[config.mk]
export PLATFORM = asap7
export DESIGN_NAME = hex_display_scheduler
export DESIGN_NICKNAME = d
export VERILOG_FILES = /design/src/rtl/hex_display_scheduler.sv
export SDC_FILE = /design/constraint.sdc
export NUM_CORES = 1
export LEC_CHECK = 0
export BUFFER_PORTS_ARGS = -buffer_cell BUFx2_ASAP7_75t_R
export CAP_MARGIN = 15
export CORE_ASPECT_RATIO = 0.9
export CORE_MARGIN = 2
export CORE_UTILIZATION = 45
export CORNER = WC
export CTS_CLUSTER_SIZE = 25
export DETAILED_ROUTE_END_ITERATION = 8
export PLACE_DENSITY = 0.66
export SYNTH_ARGS = -nofsm -noshare
export SYNTH_HDL_FRONTEND = slang
export SYNTH_SLANG_ARGS = --single-unit
[constraint.sdc]
# times in ps, capacitances in fF
create_clock -name clk -period 970 [get_ports clk]
set_input_delay 0 -clock clk [delete_from_list [all_inputs] [get_ports clk]]
set_output_delay 0 -clock clk [all_outputs]
set_load 1 [all_outputs]
[src/rtl/hex_display_scheduler.sv]
// Six-digit seven-segment display owner: round-robin write port for two clients,
// one shared decoder scanned across the displays, per-digit blank/blink masks.
module hex_display_scheduler #(
  parameter int NUM_DIGITS = 6,
  parameter int BLINK_DIV  = 25_000_000
) (
  input  logic                  clk,
  input  logic                  reset,
  input  logic                  req_a,
  input  logic [2:0]            sel_a,
  input  logic [3:0]            val_a,
  output logic                  ack_a,
  input  logic                  req_b,
  input  logic [2:0]            sel_b,
  input  logic [3:0]            val_b,
  output logic                  ack_b,
  input  logic [NUM_DIGITS-1:0] blank_mask,
  input  logic [NUM_DIGITS-1:0] blink_mask,
  output logic [6:0]            hex0,
  output logic [6:0]            hex1,
  output logic [6:0]            hex2,
  output logic [6:0]            hex3,
  output logic [6:0]            hex4,
  output logic [6:0]            hex5,
  output logic                  frame_done
);

  localparam int              CW         = (BLINK_DIV > 1) ? $clog2(BLINK_DIV) : 1;
  localparam logic [CW-1:0]   BLINK_LAST = CW'(BLINK_DIV - 1);
  localparam logic [2:0]      IDX_LAST   = 3'(NUM_DIGITS - 1);
  localparam logic [2:0]      NUM_SEL    = 3'(NUM_DIGITS);
  localparam logic [6:0]      SEG_DARK   = 7'h7F;

  logic [NUM_DIGITS-1:0][3:0] digit_q, digit_d;
  logic [NUM_DIGITS-1:0][6:0] hex_q, hex_d;
  logic [2:0]                 idx_q, idx_d;
  logic [CW-1:0]              blink_cnt_q, blink_cnt_d;
  logic                       blink_off_q, blink_off_d;
  logic                       last_grant_b_q, last_grant_b_d;
  logic                       ack_a_q, ack_a_d;
  logic                       ack_b_q, ack_b_d;
  logic                       frame_done_q, frame_done_d;

  logic                       elig_a, elig_b;
  logic                       grant_a, grant_b;
  logic                       wr_en;
  logic [2:0]                 wr_sel;
  logic [3:0]                 wr_val;
  logic [3:0]                 dec_in;
  logic [6:0]                 dec_out;
  logic                       dark;

  function automatic logic [6:0] seg7(input logic [3:0] d);
    logic [6:0] s;
    case (d)
      4'h0: s = 7'h40;
      4'h1: s = 7'h79;
      4'h2: s = 7'h24;
      4'h3: s = 7'h30;
      4'h4: s = 7'h19;
      4'h5: s = 7'h12;
      4'h6: s = 7'h02;
      4'h7: s = 7'h78;
      4'h8: s = 7'h00;
      4'h9: s = 7'h10;
      4'hA: s = 7'h08;
      4'hB: s = 7'h03;
      4'hC: s = 7'h46;
      4'hD: s = 7'h21;
      4'hE: s = 7'h06;
      default: s = 7'h0E;
    endcase
    return s;
  endfunction

  // A requester still seeing its ack is ineligible, so a held request writes once.
  always_comb begin
    elig_a         = req_a & ~ack_a_q;
    elig_b         = req_b & ~ack_b_q;
    grant_a        = elig_a & (~elig_b | last_grant_b_q);
    grant_b        = elig_b & ~grant_a;
    wr_en          = grant_a | grant_b;
    wr_sel         = grant_a ? sel_a : sel_b;
    wr_val         = grant_a ? val_a : val_b;
    ack_a_d        = grant_a;
    ack_b_d        = grant_b;
    last_grant_b_d = last_grant_b_q;
    if (wr_en) begin
      last_grant_b_d = grant_b;
    end
  end

  always_comb begin
    digit_d = digit_q;
    if (wr_en && (wr_sel < NUM_SEL)) begin
      digit_d[wr_sel] = wr_val;
    end
  end

  // Scanner reads the pre-write digit, so a same-cycle write shows on the next pass.
  always_comb begin
    idx_d        = (idx_q == IDX_LAST) ? 3'd0 : idx_q + 3'd1;
    dec_in       = digit_q[idx_q];
    dec_out      = seg7(dec_in);
    dark         = blank_mask[idx_q] | (blink_mask[idx_q] & blink_off_q);
    hex_d        = hex_q;
    hex_d[idx_q] = dark ? SEG_DARK : dec_out;
    frame_done_d = (idx_q == IDX_LAST);
  end

  always_comb begin
    blink_cnt_d = blink_cnt_q + 1'b1;
    blink_off_d = blink_off_q;
    if (blink_cnt_q == BLINK_LAST) begin
      blink_cnt_d = '0;
      blink_off_d = ~blink_off_q;
    end
  end

  always_ff @(posedge clk or posedge reset) begin
    if (reset) begin
      digit_q        <= '0;
      hex_q          <= {NUM_DIGITS{SEG_DARK}};
      idx_q          <= 3'd0;
      blink_cnt_q    <= '0;
      blink_off_q    <= 1'b0;
      last_grant_b_q <= 1'b1;
      ack_a_q        <= 1'b0;
      ack_b_q        <= 1'b0;
      frame_done_q   <= 1'b0;
    end else begin
      digit_q        <= digit_d;
      hex_q          <= hex_d;
      idx_q          <= idx_d;
      blink_cnt_q    <= blink_cnt_d;
      blink_off_q    <= blink_off_d;
      last_grant_b_q <= last_grant_b_d;
      ack_a_q        <= ack_a_d;
      ack_b_q        <= ack_b_d;
      frame_done_q   <= frame_done_d;
    end
  end

  assign ack_a      = ack_a_q;
  assign ack_b      = ack_b_q;
  assign frame_done = frame_done_q;
  assign hex0       = hex_q[0];
  assign hex1       = hex_q[1];
  assign hex2       = hex_q[2];
  assign hex3       = hex_q[3];
  assign hex4       = hex_q[4];
  assign hex5       = hex_q[5];

endmodule

==> impl_results.md, run 1 <==
* Outcome: finished clean
* First-pass GRT wire length at between 2 and 3 mm
* Startpoint Class: flop
* Total length of routed M3 wires at 746 um
* # fillers at approximately 900
* Global router's overall resource usage at 0.0653
* MaxCap Viol Count at 0
* Max FO, Critical Path at 22
* Clk buf depth at 2
* Post-Synthesis Cells at 531
* Clock Pin Slew Worst Setup and Hold Paths at ~42 ps
* Vias in the first global route at roughly 5000
* Placed cells at 768
* Share of synthesized registers carrying an async set or reset at 1.00
* Max stage delay cell, worst path: DFFASRHQNx1
* Antenna cells at 0
* DPL Wire Length at about 1.1 mm
* Core Rows at 45
* Slowest cell delay on critical path at between 150 and 200 ps
* Ys Warns at 1
* #FFs+latches synth at between 90 and 100
* Share of cells above drive strength 1 at 0.342
* Final number of hold-violating endpoints at 0
* Final setup margin at around 300 ps
* RSZ-0062 raised after global routing: no
* # DRC at 0
* Leakage at approximately 830 nW
* Synth top area cells: DFFASRHQNx1, NAND2x1, OA21x2
* Grt ovf at 0
* PD cells at ~4000 mW/mm2
* Most used cell, CP: OA211x2
* Arrival @ worst endpoint at about 730 ps
* Die Height at around 16 um
* Crit path cell chain: AND2x2, OA211x2, AOI221x1, OA211x2, AOI211x1, AOI22x1
* Commonest cells after routing, fill and taps aside: DFFASRHQNx1, TIEHIx1, BUFx2
* Setup TNS at 0 ps
* Largest area contributor in the netlist: DFFASRHQNx1
* First DRT Iteration DRCs at a little under 80
* Critical path required time at a little over 1000 ps
* Yosys cell types at 31
* CTS tree: done
* Initial Util at 0.463
* Via density at about 6.7
* Pre-CTS setup slack at just over 300 ps
* Die W at 17.8 um
* I/O Buffers at 74
* Pin count of the biggest net entering global routing at 60
* Detailed Routing Iterations Pass 1 at 4
* CTS sink cnt at 99
* Top-area cell type share of the netlist area at 0.484
* M2 Wirelength at between 600 and 700 um
* H-tree depth at 3
* Die ar. at between 200 and 300 um2
* Worst setup EP type: flop
* Setup violators final at 0
* Post-CTS setup buffers at 0
* Mapped Area at just under 80 um2
* Kind of critical path: flop to flop
* Seq/Total Area, Yosys at 0.484
* I/O pin count at 75
* Slew Limit Fails at 0
* Period utilisation layout at 0.695
* Core area at between 150 and 200 um2
* Peak VDD IR at 0.00109 V
* Worst-Margin Slew at ~250 ps
* Area Overhead vs Synth at 17.8%
* Routed wire length at between 1.5 and 2 mm
* Vias at ~5400
* Primary FF master, synth: DFFASRHQNx1
* Total CTS buffers at 9
* Clk Latency, worst-skew pair at ~100 ps
* Tmin final at ~670 ps
* Antenna Nets Post-Route at 0
* Clock root cell: BUFx4
* RePlAce Congestion at between 0.5 and 0.6
* FMAX at between 1 and 1.5 GHz
* Wire length per cell at 1.95 um
* Slew margin rel. at 0.203
* Routed wl M4 at between 100 and 150 um
* Mapped Avg Cell Area at about 0.15 um2
* Final Net Count at 740
* Non-filler cells, final at roughly 800
* Final clock skew at roughly 8 ps
* Worst hold path type: input pin to flop
## cell families after synthesis
logic type	share of synthesized area
other	0.000564
adder cells (fa/ha/maj)	0.00169
AO/OA/AOI/OAI	0.227
flip-flops	0.484
buffers and inverters	0.0685
AND/OR/NAND/NOR	0.193
XOR/XNOR	0.0248
## state kept, by name, summed over array words and instances, names as in the netlist, 3 cells and up
name / flops
blink_cnt_q: 25
digit_q: 24
hex0: 7
hex1: 7
hex2: 7
hex3: 7
hex4: 7
hex5: 7
idx_q: 3
## final cells by class
type | instances | area [um2] | area share
Clock buffer | 12 | 1.47 | 0.0161
Tap cell | 90 | 2.62 | 0.0287
Sequential cell | 99 | 37.5 | 0.411
Clock inverter | 3 | 0.248 | 0.00272
Timing Repair Buffer | 97 | 7.12 | 0.0779
Tie cell | 99 | 4.33 | 0.0474
Inverter | 75 | 3.35 | 0.0367
Multi-Input combinational cell | 329 | 34.6 | 0.379
## power breakdown
part	switching [mW]	total, mW	internal, mW
registers	0.0193	0.152	0.133
logic	0.0757	0.163	0.0865
clock network	0.0307	0.0538	0.0231
## critical path: cells and delay by family (launching register included)
| family | cells | cell delay [ps] |
|---|---|---|
| compound gates | 5 | 335 |
| simple gates | 1 | 107 |
| flops | 1 | 192 |
## synthesized netlist by cell type, types with 2 or more instances
| cell | count |
|---|---|
| AOI22x1 | 6 |
| DFFASRHQNx1 | 99 |
| AND3x1 | 13 |
| INVx1 | 73 |
| INVx2 | 2 |
| AO21x1 | 41 |
| OR3x1 | 16 |
| AOI221x1 | 5 |
| OAI21x1 | 11 |
| OA31x2 | 12 |
| XNOR2x2 | 4 |
| AO22x1 | 2 |
| AND4x1 | 6 |
| NAND2x1 | 61 |
| BUFx3 | 2 |
| OR4x1 | 8 |
| BUFx2 | 25 |
| OA211x2 | 10 |
| OA21x2 | 51 |
| NOR2x1 | 16 |
| XOR2x2 | 8 |
| AND2x2 | 26 |
| OR5x1 | 5 |
| AO221x1 | 7 |
| OR2x2 | 16 |
## stage by stage
step	power, mW	hold WS, ps	util	instance area, um2
2_1_floorplan	0.281	31.9	-	81.8
3_3_place_gp	0.315	45.8	0.526	88.0
3_5_place_dp	0.317	45.0	0.526	88.0
4_1_cts	0.371	4.95	0.546	91.3
5_1_grt	0.385	2.38	0.546	91.3
6_report	0.369	10.4	0.546	91.3
## per-layer routing
metal	vias up	global-route usage	part of all wire
M2	3048	0.152	0.42
M4	47	0.0222	0.069
M6	0	0	0
M1	2031	-	-
M7	-	0	0
M5	0	0.0207	0.039
M3	241	0.125	0.47
## path summary, 6_finish.rpt
path / start / to / slack (ps) / depth (start not counted)
max in group asynchronous: reset / hex0[6] / 714 / 7
worst min-delay path: req_b / ack_b / 10 / 4
min in group asynchronous: reset / last_grant_b_q / 28 / 6
worst min register to register: hex5[0] / hex5[0] / 86 / 1
worst max-delay path: idx_q[0] / hex2[0] / 296 / 6
worst max register to register: idx_q[0] / hex2[0] / 296 / 6
## what timing repair did
| action | CTS | global route |
|---|---|---|
| hold buffers | 21 | 0 |
| endpoints found under the hold margin | 67 | 0 |
| gates resized for setup | 0 | 0 |
No activity file was read; power rests on OpenSTA's default activity.
==> run 2: changes to the inputs <==
Clock period 970 ps to 660 ps, I/O delays scaled along.
==> run 2 against run 1 <==
Worst setup slack got worse by 220 ps. Highest routed layer unchanged. Fmax increased by 15%. Cell area about the same. Largest power group unchanged.
==> impl_results.md, run 2 (synthesis results as in run 1) <==
* Antenna Nets Post-Route at 0
* Clock Pin Slew Worst Setup and Hold Paths at 41 ps
* NetSw at 0.182 mW
* Switching share of power at 0.338
* Pre-CTS setup slack at approximately 86 ps
* Largest regs: blink_cnt_q x25, digit_q x24
* First-pass GRT wire length at 2.45 mm
* Comb power frac at 0.439
* Core area at 167 um2
* Worst setup EP type: flop
* Die W at around 18 um
* Max FO, Critical Path at 18
* Clock root cell: BUFx4
* Hold_buf cts at 17
* Vias in the first global route at 4882
* Vias at between 5000 and 6000
* Clk buf depth at 2
* Final setup margin at 76.7 ps
* Routed wl M4 at 128 um
* Register area at between 30 and 40 um2
* Final number of hold-violating endpoints at 0
* Area Overhead vs Synth at 17.7%
* Setup violators final at 0
* Peak VDD IR at roughly 0.0018 V
* M2 Wirelength at about 630 um
* RePlAce Congestion at approximately 0.56
* Total length of routed M3 wires at between 700 and 800 um
* I/O pin count at 75
* RSZ-0062 raised after global routing: no
* Critical path required time at 721 ps
* Outcome: finished clean
* Setup TNS at 0 ps
* Core Rows at 45
* Routed wire length at ~1.5 mm
* Total CTS buffers at 9
* Slew Limit Fails at 0
* Share of cells above drive strength 1 at 0.341
* CTS tree: done
* Via density at about 6.6
* Leakage at between 800 and 900 nW
* Non-filler cells, final at 803
* Tmin final at 583 ps
* Kind of critical path: flop to flop
* CTS sink cnt at 99
* Die ar. at approximately 290 um2
* DPL Wire Length at around 1.1 mm
* Placed cells at 770
* H-tree depth at 3
* Detailed Routing Iterations Pass 1 at 4
* Wire length per cell at around 1.9 um
* # resized after CTS at 0
* Arrival @ worst endpoint at roughly 640 ps
* Post-CTS setup buffers at 0
* R2R setup slack at around 77 ps
* Design area at between 90 and 100 um2
* PD cells at just under 6000 mW/mm2
* Commonest cells after routing, fill and taps aside: DFFASRHQNx1, TIEHIx1, BUFx2
* Largest register FFs at 25
* Pin count of the biggest net entering global routing at 49
* # fillers at 905
* Final Net Count at approximately 740
* I/O Buffers at between 70 and 80
* Multi-input logic area at ~35 um2
* Worst hold path type: input pin to flop
* Startpoint Class: flop
* Grt ovf at 0
* Global router's overall resource usage at 0.0636
* First DRT Iteration DRCs at between 90 and 100
* Internal power at 0.357 mW
* Clk Latency, worst-skew pair at around 97 ps
* Top reg by flops: blink_cnt_q
* Slew margin rel. at 0.283
* Die Height at 16.4 um
* Period utilisation layout at 0.884
* DP Area at a little under 90 um2
* Worst-Margin Slew at around 230 ps
* MaxCap Viol Count at 0
* Total power at ~0.54 mW
* FMAX at roughly 1.7 GHz
* # DRC at 0
* Final clock skew at between 7 and 8 ps
* Antenna cells at 0
* Sequential Power Share at 0.414
* Clock power share at 0.146
* Initial Util at 0.463
## run 2: area by class of cell
class	instances	area share
sequential	99	0.411
multi-input combinational	329	0.379
timing repair buffer	95	0.0766
tie	99	0.0475
inverter	75	0.0369
tap	90	0.0288
clock buffer	13	0.0169
clock inverter	3	0.00256
## run 2: routing by layer
| layer | track usage | part of all wire | vias to the layer above |
|---|---|---|---|
| M1 | - | - | 2028 |
| M2 | 0.146 | 0.41 | 3010 |
| M3 | 0.120 | 0.47 | 249 |
| M4 | 0.0256 | 0.083 | 49 |
| M5 | 0.0200 | 0.040 | 0 |
| M6 | 0 | 0 | 0 |
| M7 | 0 | 0 | - |
## run 2: final timing paths
path | start | to | cells past startpoint
setup reg to reg | idx_q[2] | hex4[0] | 6
min in group asynchronous | reset | blink_cnt_q[11] | 5
hold reg to reg | hex4[0] | hex4[0] | 1
setup / recovery | idx_q[2] | hex4[0] | 6
hold / removal | sel_b[2] | digit_q[10] | 5
max in group asynchronous | reset | hex1[1] | 6
## run 2: through the flow
stage	hold WS, ps	util
6_report	7.47	0.545
5_1_grt	0.875	0.545
4_1_cts	3.28	0.545
3_5_place_dp	58.7	0.527
3_3_place_gp	59.7	0.527
2_1_floorplan	31.9	-
## run 2: worst max-delay path, stage by stage (launching register included)
cell and delay, ps:
DFFASRHQNx1 130, AND2x2 82, OA211x2 79, AOI221x1 72, OA211x2 68, AOI211x1 75
AOI22x1 39
## run 2: power by group through the flow
stage	sequential [mW]	clock (mW)	combinational (mW)
6_report	0.224	0.0791	0.237
5_1_grt	0.226	0.0851	0.253
4_1_cts	0.224	0.0809	0.240
3_5_place_dp	0.228	0	0.237
3_3_place_gp	0.228	0	0.234
2_1_floorplan	0.224	0	0.188
